[config.mk]
export PLATFORM = asap7
export DESIGN_NAME = ldpc_3gpp_enc_reg_ctrl
export DESIGN_NICKNAME = d
export VERILOG_FILES = /design/src/rtl/ldpc_3gpp_enc_reg_ctrl_pkg.sv /design/src/rtl/ldpc_3gpp_enc_reg_ctrl.sv
export SDC_FILE = /design/constraint.sdc
export NUM_CORES = 1
export LEC_CHECK = 0
export ABC_AREA = 1
export BUFFER_PORTS_ARGS = -buffer_cell BUFx2_ASAP7_75t_R
export CORE_AREA = 1.2 1.2 11.3 11.5
export CORNER = WC
export DETAILED_ROUTE_END_ITERATION = 8
export DIE_AREA = 0 0 12.5 12.7
export PLACE_DENSITY = 0.76
export SYNTH_ARGS = -nofsm -noshare
export SYNTH_HDL_FRONTEND = slang
export SYNTH_SLANG_ARGS = --single-unit
[constraint.sdc]
# times in ps, capacitances in fF
create_clock -name iclk -period 1440 [get_ports iclk]
set_input_delay 216 -clock iclk [delete_from_list [all_inputs] [get_ports iclk]]
set_output_delay 216 -clock iclk [all_outputs]
set_load 2 [all_outputs]
[src/rtl/ldpc_3gpp_enc_reg_ctrl_pkg.sv]
// Shared types for the LDPC encoder matrix-register controller.
// dat_t is the word carried on the source, register and sink streams.
package ldpc_3gpp_enc_reg_ctrl_pkg;

  localparam int unsigned DAT_W = 8;

  typedef logic [DAT_W-1:0] dat_t;

endpackage

[src/rtl/ldpc_3gpp_enc_reg_ctrl.sv]
// Burst controller for the LDPC encoder matrix register: streams source words into the
// register (WRITE) or issues back-to-back reads and forwards the returned words (READ).
module ldpc_3gpp_enc_reg_ctrl
  import ldpc_3gpp_enc_reg_ctrl_pkg::*;
#(
  parameter int unsigned pADDR_W = 8,
  parameter int unsigned pPIPE   = 0
) (
  input  logic               iclk,
  input  logic               ireset,
  input  logic               iclkena,
  input  logic               istart,
  input  logic               iop,
  input  logic [pADDR_W-1:0] ilen,
  input  logic               isval,
  input  dat_t               isdat,
  output logic               oreg_write,
  output logic               oreg_wstart,
  output dat_t               oreg_wdat,
  output logic               oreg_read,
  output logic               oreg_rstart,
  input  logic               ireg_val,
  input  logic               ireg_start,
  input  dat_t               ireg_dat,
  output logic               oval,
  output logic               osop,
  output logic               oeop,
  output dat_t               odat,
  output logic               obusy,
  output logic               odone
);

  localparam int unsigned CNT_W = pADDR_W + 1;

  typedef enum logic [2:0] {
    ST_IDLE,
    ST_WRITE,
    ST_READ,
    ST_DRAIN,
    ST_DONE
  } state_t;

  // Register latency (3+pPIPE) is absorbed by the return counter, so pPIPE only bounds it.
  if (pPIPE > 15) begin : g_pipe_out_of_range
  end

  state_t             state_q, state_d;
  logic [pADDR_W-1:0] len_q, len_d;
  logic [CNT_W-1:0]   iss_cnt_q, iss_cnt_d;
  logic [CNT_W-1:0]   ret_cnt_q, ret_cnt_d;
  logic [CNT_W-1:0]   words;

  logic wr_q, wr_d, wstart_q, wstart_d;
  logic rd_q, rd_d, rstart_q, rstart_d;
  logic val_q, val_d, sop_q, sop_d, eop_q, eop_d;
  logic busy_q, busy_d, done_q, done_d;
  dat_t wdat_q, wdat_d, dat_q, dat_d;

  assign words = CNT_W'(len_q) + CNT_W'(1);

  // Next-state and registered-output logic.
  always_comb begin
    state_d   = state_q;
    len_d     = len_q;
    iss_cnt_d = iss_cnt_q;
    ret_cnt_d = ret_cnt_q;
    wr_d      = 1'b0;
    wstart_d  = 1'b0;
    wdat_d    = wdat_q;
    rd_d      = 1'b0;
    rstart_d  = 1'b0;
    val_d     = 1'b0;
    sop_d     = 1'b0;
    eop_d     = 1'b0;
    dat_d     = dat_q;
    done_d    = 1'b0;

    // Returned words are only meaningful while a read burst is outstanding.
    if (ireg_val && (state_q == ST_READ || state_q == ST_DRAIN)) begin
      val_d     = 1'b1;
      sop_d     = ireg_start;
      dat_d     = ireg_dat;
      eop_d     = (ret_cnt_q + CNT_W'(1)) == words;
      ret_cnt_d = ret_cnt_q + CNT_W'(1);
    end

    case (state_q)
      ST_IDLE: begin
        if (istart) begin
          len_d     = ilen;
          iss_cnt_d = '0;
          ret_cnt_d = '0;
          state_d   = iop ? ST_READ : ST_WRITE;
        end
      end
      ST_WRITE: begin
        if (isval) begin
          wr_d      = 1'b1;
          wstart_d  = (iss_cnt_q == '0);
          wdat_d    = isdat;
          iss_cnt_d = iss_cnt_q + CNT_W'(1);
          if (iss_cnt_d == words) state_d = ST_DONE;
        end
      end
      ST_READ: begin
        rd_d      = 1'b1;
        rstart_d  = (iss_cnt_q == '0);
        iss_cnt_d = iss_cnt_q + CNT_W'(1);
        if (iss_cnt_d == words) state_d = ST_DRAIN;
      end
      ST_DRAIN: begin
        if (ret_cnt_d == words) state_d = ST_DONE;
      end
      ST_DONE: begin
        done_d  = 1'b1;
        state_d = ST_IDLE;
      end
      default: state_d = ST_IDLE;
    endcase

    busy_d = (state_d != ST_IDLE);
  end

  // Control state and strobes.
  always_ff @(posedge iclk) begin
    if (ireset) begin
      state_q   <= ST_IDLE;
      len_q     <= '0;
      iss_cnt_q <= '0;
      ret_cnt_q <= '0;
      wr_q      <= 1'b0;
      wstart_q  <= 1'b0;
      rd_q      <= 1'b0;
      rstart_q  <= 1'b0;
      val_q     <= 1'b0;
      sop_q     <= 1'b0;
      eop_q     <= 1'b0;
      busy_q    <= 1'b0;
      done_q    <= 1'b0;
    end else if (iclkena) begin
      state_q   <= state_d;
      len_q     <= len_d;
      iss_cnt_q <= iss_cnt_d;
      ret_cnt_q <= ret_cnt_d;
      wr_q      <= wr_d;
      wstart_q  <= wstart_d;
      rd_q      <= rd_d;
      rstart_q  <= rstart_d;
      val_q     <= val_d;
      sop_q     <= sop_d;
      eop_q     <= eop_d;
      busy_q    <= busy_d;
      done_q    <= done_d;
    end
  end

  // Data words carry no reset.
  always_ff @(posedge iclk) begin
    if (iclkena) begin
      wdat_q <= wdat_d;
      dat_q  <= dat_d;
    end
  end

  assign oreg_write  = wr_q;
  assign oreg_wstart = wstart_q;
  assign oreg_wdat   = wdat_q;
  assign oreg_read   = rd_q;
  assign oreg_rstart = rstart_q;
  assign oval        = val_q;
  assign osop        = sop_q;
  assign oeop        = eop_q;
  assign odat        = dat_q;
  assign obusy       = busy_q;
  assign odone       = done_q;

endmodule
==> results of run 1 <==
## layout make-up
class	count	area, sq um
clock buffers	6	0.437
clock inverters	2	0.219
fillers	553	40.0
inverters	76	3.40
multi-input cells	313	34.1
flip-flops and latches	54	15.7
well taps	74	2.16
repair buffers	58	4.23
## routing by layer
layer	vias up	routed length, um	GRT usage
M1	1560	-	-
M2	1991	408	0.177
M3	182	484	0.156
M4	55	57	0.0174
M5	0	50	0.0274
M6	0	0	0
M7	-	0	0
## report_power, final
part	total, uW	switching (uW)	internal, uW
clock	16.0	11.7	4.24
combinational	30.2	14.8	14.9
sequential	46.3	3.64	42.5
total	92.4	30.1	61.6
## how the worst min path moves through the flow
stage | slack, ps | end | from | depth (start not counted)
6_report | 97 | obusy | obusy | 2
5_1_grt | 103 | obusy | obusy | 2
4_1_cts | 98 | obusy | obusy | 2
3_5_place_dp | 99 | obusy | obusy | 2
3_3_place_gp | 99 | oeop | oeop | 3
2_1_floorplan | 95 | obusy | obusy | 2
## registers in the layout, indices dropped and copies added, names as in the netlist, 3 cells and up
name and count:
iss_cnt_q 9, state_q 3, ret_cnt_q 9, len_q 8, oreg_wdat 8, odat 8
## metrics by stage
stage	std cells	utilization	setup WS (ps)
floorplan	455	-	884
global placement	575	0.595	775
detailed placement	575	0.595	766
CTS	583	0.601	866
global route	583	0.601	835
finish	583	0.601	861
## cells in the mapped netlist
cell type,n
INVx1,72
NOR2x1,56
DFFHQNx1,54
AND2x2,40
AOI21x1,30
NAND2x1,29
AO21x1,26
XOR2x2,24
OA21x2,22
OAI21x1,19
BUFx2,11
AND3x1,10
AO22x1,10
AO32x1,7
NOR3x1,6
XNOR2x2,6
NAND2x2,4
NAND3x1,4
NOR2x2,4
INVx2,3
AND4x1,2
AND5x1,2
NAND3x2,2
OR3x1,2
OR4x1,2
AOI211x1,1
BUFx3,1
INVx3,1
NOR3x2,1
OA211x2,1
OA22x2,1
OR2x2,1
XNOR2x1,1
## cell families (layout without fill, tap and decap cells)
logic type | count (synthesis) | in the layout | synth area share
simple gates | 165 | 165 | 0.302
compound gates | 117 | 117 | 0.236
buf+inv | 88 | 142 | 0.0791
flops | 54 | 54 | 0.291
xor+xnor | 31 | 31 | 0.0920
## layout by cell type, fill, tap and decap left out, drive strengths merged
| cell | count |
|---|---|
| AND2 | 40 |
| AND3 | 10 |
| AND4 | 2 |
| AND5 | 2 |
| AO21 | 26 |
| AO22 | 10 |
| AO32 | 7 |
| AOI21 | 30 |
| AOI211 | 1 |
| BUF | 64 |
| DFFHQN | 54 |
| INV | 78 |
| NAND2 | 33 |
| NAND3 | 6 |
| NOR2 | 60 |
| NOR3 | 7 |
| OA21 | 22 |
| OA211 | 1 |
| OA22 | 1 |
| OAI21 | 19 |
| OR2 | 1 |
| OR3 | 2 |
| OR4 | 2 |
| XNOR2 | 7 |
| XOR2 | 24 |
## worst min-delay path, delay by kind of cell (launching register included)
| family | cells | cell delay, ps |
|---|---|---|
| flops | 1 | 89 |
| compound gates | 2 | 44 |
==> flow_metrics.tcl, run 1 <==
set metrics [dict create \
    design.die.area_sq_um 159 \
    rsz0062_at_grt "no" \
    cts.clk_slew.worst_paths_ps 81 \
    cts_resized 0 \
    hold_class "reg2reg" \
    ys_ff_latch 54 \
    crit_path_start_kind "flop" \
    cp.depth 14 \
    path_common_cell "NAND2x1" \
    grt_pass1_vias 3573 \
    viasPerCell 6.50 \
    synth_area_leader_cell "DFFHQNx1" \
    cp-startpoint "state_q[1]" \
    synth_seq_area_share 0.291 \
    design_area_sq_um 60.3 \
    initial_core_util 0.540 \
    dpl.hpwl_um 791 \
    syn_inst 455 \
    synth_cell_type_count 33 \
    ctsRootBufferMaster "BUFx2" \
    first_pass_iters 4 \
    crit_chain "INVx2, NAND3x2, INVx3, AOI21x1, INVx1, NAND2x1, NAND2x1, NOR2x1, NAND2x1, NOR3x1, NAND2x1, OAI21x1, NOR2x1, AOI21x1" \
    row_count 37 \
    drv_slew 0 \
    p_total_uw 92.4 \
    ff2ff_setup_slack_ps 861 \
    ios 57 \
    wl_um 1000 \
    clock_skew_ps 11.4 \
    yosysWarnings 1 \
    diodes 0 \
    tightest_slew_ps 250 \
    die_w_um 12.5 \
    critPathKind "reg2reg" \
    cts_num_sinks 54 \
    drive_gt1_frac 0.346 \
    synth_area_per_cell_sq_um 0.119 \
    cp-end-kind "flop" \
    synth.area.top_cells "DFFHQNx1 (29%), NOR2x1 (9.0%), XOR2x2 (7.1%), AND2x2 (6.5%), AOI21x1 (6.5%)" \
    syn-cell-area_sq_um 54.2 \
    grt_usage 0.0777 \
    hold_slack_ps 97.1 \
    fin_nets 540 \
    fin_setup_tns_ps 0 \
    clockBufferDepth 2 \
    r2r-end "obusy" \
    syn-num-nets 487 \
    drc 0 \
    fmax_mhz 1730 \
    cp-endpoint "obusy" \
    clk_latency_ps 91 \
    postCtsSetupBuffers 0 \
    place_congestion 0.556 \
    dr.first_iter.drc_count 81 \
    ff2ff_path_depth 14 \
    vias 3788 \
    cp_top_family "simple AND/OR/NAND/NOR gates" \
    cts_hold_buf 0 \
    worstPathRequired_ps 1519 \
    finalCriticalPeriod_ps 579 \
    power_leakage_uw 0.751 \
    syn2layout_area_growth_pct 11.4 \
    cts_tree "done" \
    crit_arrival_ps 658 \
    period_share 0.402 \
    ant_nets 0 \
    max_stage_delay_ps 125 \
    power.density_nw_per_um2 1530 \
    status "finished, final reports clean" \
    slew_headroom 0.218 \
    rr_startpoint "state_q[1]" \
    vdd_drop_max_mv 0.528 \
    placed_cell_area_sq_um 59.7 \
    overflow 0 \
    design.core.area_sq_um 100 \
    fp.dieH_um 12.7 \
    grt_max_degree 22 \
    cts.htree.levels 2 \
    cts-buffers-inserted 5 \
    slowest_stage "DFFHQNx1" \
    finalHoldViolations 0 \
    path_buf_inv 3 \
    cap_violations 0 \
    setup_violations 0 \
    synth_top_area_frac 0.291 \
    path_max_fanout 19 \
    io_buffers 56 \
    wl_per_cell_um 1.72 \
    grt_pass1_wl_um 1620 \
]
No activity file was read; power rests on OpenSTA's default activity.
==> inputs of run 2 (changes only) <==
- clock period: 1440 -> 550 ps (I/O delays scaled with it)
==> flow_metrics.tcl, run 2 (synthesis results as in run 1) <==
set metrics [dict create \
    status "finished, final reports clean" \
    final_cell_count_no_fill 594 \
    path_common_cell "OAI21x1" \
    crit_arrival_ps 596 \
    vdd_drop_max_mv 1.46 \
    cts.htree.levels 2 \
    vias 3769 \
    ff2ff_path_depth 12 \
    cts_hold_buf 0 \
    finalHoldViolations 0 \
    drc 0 \
    fin_nets 551 \
    setup_violations 0 \
    design_area_sq_um 61.5 \
    clk_latency_ps 90 \
    fp.dieH_um 12.7 \
    place_congestion 0.541 \
    r2r-end "obusy" \
    row_count 37 \
    drv_slew 0 \
    tightest_slew_ps 236 \
    clockBufferDepth 2 \
    cp-end-kind "flop" \
    fin_util 0.613 \
    wl_m3_um 487 \
    hold_path_startpoint "isdat[2]" \
    path_max_fanout 6 \
    drive_gt1_frac 0.360 \
    finalWorstSetupSlack_ps 23.7 \
    whs_endpoint "oreg_wdat[2]" \
    finalCriticalPeriod_ps 526 \
    multiInputGateArea_sq_um 34.1 \
    diodes 0 \
    placed_cell_area_sq_um 60.5 \
    ff2ff_setup_slack_ps 24 \
    pre_cts_ws_ps 32.7 \
    power.density_nw_per_um2 4110 \
    cts.clk_slew.worst_paths_ps 78 \
    worstPathRequired_ps 620 \
    syn2layout_area_growth_pct 13.5 \
    rr_startpoint "ret_cnt_q[0]" \
    power_leakage_uw 0.775 \
    clock_skew_ps 11.4 \
    period_share 0.957 \
    max_stage_delay_ps 119 \
    io_buffers 56 \
    critPathKind "reg2reg" \
    grt_pass1_wl_um 1630 \
    grt_usage 0.0771 \
    fmax_mhz 1900 \
    design.core.area_sq_um 100 \
    dp_cells 585 \
    wl_um 976 \
    final_common_cell "BUFx2" \
    overflow 0 \
    cts_num_sinks 54 \
    initial_core_util 0.540 \
    hold_class "in2reg" \
    dr_wl_m4_um 68 \
    grt_pass1_vias 3672 \
    postCtsSetupBuffers 0 \
    slowest_stage "DFFHQNx1" \
    design.die.area_sq_um 159 \
    ant_nets 0 \
    crit_path_start_kind "flop" \
    ctsRootBufferMaster "BUFx2" \
    first_pass_iters 3 \
    largest_registers "iss_cnt_q x9, ret_cnt_q x9" \
    dpl.hpwl_um 786 \
    cts_resized 0 \
    fillers 583 \
    wl_m2_um 366 \
    slew_headroom 0.264 \
    dr.first_iter.drc_count 53 \
    final_cell_mix "BUFx2 (73), INVx1 (72), NOR2x1 (56)" \
    cts_tree "done" \
    die_w_um 12.5 \
    hold_slack_ps 9.88 \
    ios 57 \
    wl_per_cell_um 1.64 \
    regArea_sq_um 15.7 \
    viasPerCell 6.35 \
    crit_chain "NOR2x2, NAND2x2, NOR3x2, NAND2x2, NOR2x1, OAI21x1, AOI21x1, OAI21x1, OAI21x1, NAND2x1, NOR2x1, AOI21x1" \
    cts-buffers-inserted 5 \
    grt_max_degree 21 \
    min_path_cells 2 \
    cap_violations 0 \
]
-- run 2: changes by cell type in the layout (fill, tap and decap cells not counted), sizes merged --
cell,change
BUF,+12
INV,-1
-- run 2: through the flow --
step	total power, uW	TNS (ps)
after floorplan	183	0
after global placement	203	0
after detailed placement	204	0
after CTS	255	0
after global routing	261	-0.809
final	253	0
-- run 2: layout make-up --
type                            instances  area share
Timing Repair Buffer                   69      0.0828
Sequential cell                        54       0.256
Multi-Input combinational cell        313       0.555
Clock inverter                          1     0.00119
Tap cell                               74      0.0351
Clock buffer                            7      0.0142
Inverter                               76      0.0553
-- run 2: metal layers --
metal / vias up / global-route usage / share of wire
M4: 49 / 0.0202 / 0.070
M1: 1582 / - / -
M3: 163 / 0.157 / 0.50
M7: - / 0 / 0
M6: 0 / 0 / 0
M5: 0 / 0.0291 / 0.054
M2: 1975 / 0.168 / 0.38
-- run 2: worst max path at each step --
stage	from	end
after global placement	ret_cnt_q[0]	obusy
after CTS	ret_cnt_q[0]	obusy
after detailed placement	ret_cnt_q[0]	obusy
after global routing	ret_cnt_q[0]	obusy
final	ret_cnt_q[0]	obusy
after floorplan	len_q[1]	state_q[0]
-- run 2: report_power, final --
group | switching, uW | internal [uW] | total [uW]
Sequential | 8.55 | 111 | 120
Clock | 29.2 | 23.7 | 53.0
Combinational | 39.7 | 39.7 | 79.9
Total | 77.4 | 175 | 253
-- run 2: worst max-delay path, delay by kind of cell (launching register included) --
| family | cells | cell delay (ps) |
|---|---|---|
| simple gates | 7 | 263 |
| compound gates | 5 | 123 |
| flops | 1 | 119 |
==> inputs of run 3 (changes only) <==
- PLACE_DENSITY: 0.76 -> 0.81
==> flow_metrics.tcl, run 3 (synthesis results as in run 1) <==
set metrics [dict create \
    cap_violations 0 \
    largest_registers "iss_cnt_q x9, ret_cnt_q x9" \
    grt_pass1_wl_um 1650 \
    ctsRootBufferMaster "BUFx2" \
    p_total_uw 241 \
    cp_top_family "simple AND/OR/NAND/NOR gates" \
    hold_class "in2reg" \
    wl_per_cell_um 1.65 \
    wl_um 987 \
    slew_headroom 0.513 \
    dr_wl_m4_um 78 \
    vdd_drop_max_mv 1.56 \
    cp-end-kind "flop" \
    place_congestion 0.562 \
    row_count 37 \
    overflow 0 \
    grt_usage 0.0787 \
    slowest_stage "DFFHQNx1" \
    power_leakage_uw 0.777 \
    worstPathRequired_ps 622 \
    crit_arrival_ps 589 \
    drv_slew 0 \
    cts_num_sinks 54 \
    path_buf_inv 0 \
    p_seq_frac 0.497 \
    crit_chain "NOR2x2, NAND2x2, NOR2x1, XOR2x2, AOI21x1, XOR2x2, NAND2x1, NOR2x1, NAND2x1, OAI21x1, NOR2x1, AOI21x1" \
    drive_gt1_frac 0.367 \
    switching_share 0.324 \
    wl_m3_um 487 \
    final_common_cell "BUFx2" \
    ios 57 \
    fp.dieH_um 12.7 \
    clkPwrFrac 0.170 \
    cts.htree.levels 2 \
    fin_setup_tns_ps 0 \
    dr.first_iter.drc_count 24 \
    path_max_fanout 5 \
    cts.clk_slew.worst_paths_ps 76 \
    clk_latency_ps 91 \
    crit_path_start_kind "flop" \
    power.density_nw_per_um2 3920 \
    syn2layout_area_growth_pct 13.6 \
    critPathKind "reg2reg" \
    viasPerCell 6.38 \
    drc 0 \
    rsz0062_at_grt "no" \
    fin_util 0.614 \
    design.core.area_sq_um 100 \
    fin_nets 557 \
    finalHoldViolations 0 \
    hold_slack_ps 9.56 \
    tightest_slew_ps 156 \
    diodes 0 \
    ff2ff_setup_slack_ps 32 \
    ant_nets 0 \
    max_stage_delay_ps 119 \
    cellInternalPower_uw 162 \
    clockBufferDepth 2 \
    io_buffers 56 \
    period_share 0.941 \
    status "finished, final reports clean" \
    final_cell_mix "BUFx2 (78), INVx1 (72), NOR2x1 (56)" \
    grt_pass1_vias 3779 \
    path_common_cell "NOR2x1" \
    finalCriticalPeriod_ps 518 \
    design.die.area_sq_um 159 \
    combinationalPowerShare 0.333 \
    first_pass_iters 4 \
    die_w_um 12.5 \
    initial_core_util 0.540 \
    cts_tree "done" \
    cts-buffers-inserted 5 \
    switchingPower_uw 78.0 \
    grt_max_degree 32 \
    wl_m2_um 367 \
    setup_violations 0 \
    vias 3826 \
    clock_skew_ps 10.6 \
    fmax_mhz 1930 \
    dpl.hpwl_um 784 \
]
## run 3: layout make-up
| type | count | area (sq um) |
|---|---|---|
| Multi-Input combinational cell | 313 | 34.1 |
| Clock inverter | 2 | 0.146 |
| Clock buffer | 6 | 0.481 |
| Tap cell | 74 | 2.16 |
| Fill cell | 540 | 38.8 |
| Timing Repair Buffer | 75 | 5.50 |
| Sequential cell | 54 | 15.7 |
| Inverter | 76 | 3.40 |
## run 3: routing by layer
layer,vias up,global-route usage,share of wire
M3,185,0.161,0.49
M7,-,0,0
M4,56,0.0189,0.079
M2,1990,0.173,0.37
M5,0,0.0299,0.054
M6,0,0,0
M1,1595,-,-
## run 3: worst paths after layout
path	start	end	depth (start not counted)
worst max-delay path	ret_cnt_q[0]	obusy	12
worst max register to register	ret_cnt_q[0]	obusy	12
worst min-delay path	ireg_dat[4]	odat[4]	2
worst min register to register	oeop	oeop	3
## run 3: per-stage QoR
step | worst slack, ps | std cells | cell area [sq um]
floorplan | 55.8 | 455 | 54.2
global placement | 42.6 | 588 | 60.7
detailed placement | 33.1 | 588 | 60.7
CTS | 19.9 | 596 | 61.3
global route | 4.18 | 600 | 61.6
finish | 32.3 | 600 | 61.6
## run 3: repair_timing
| item | in CTS | in global routing |
|---|---|---|
| gates resized for setup | 0 | 0 |
| endpoints found under the hold margin | 0 | 1 |
| endpoints found under the setup margin | 0 | 2 |
| hold buffers | 0 | 1 |
| setup buffers | 0 | 3 |
## run 3: power groups by stage
| stage | sequential, uW | combinational (uW) | clock, uW |
|---|---|---|---|
| 4_1_cts | 120 | 81.0 | 42.0 |
| 5_1_grt | 121 | 85.0 | 44.1 |
| 3_3_place_gp | 123 | 79.8 | 0 |
| 6_report | 120 | 80.4 | 41.0 |
| 3_5_place_dp | 124 | 80.7 | 0 |
| 2_1_floorplan | 124 | 59.9 | 0 |
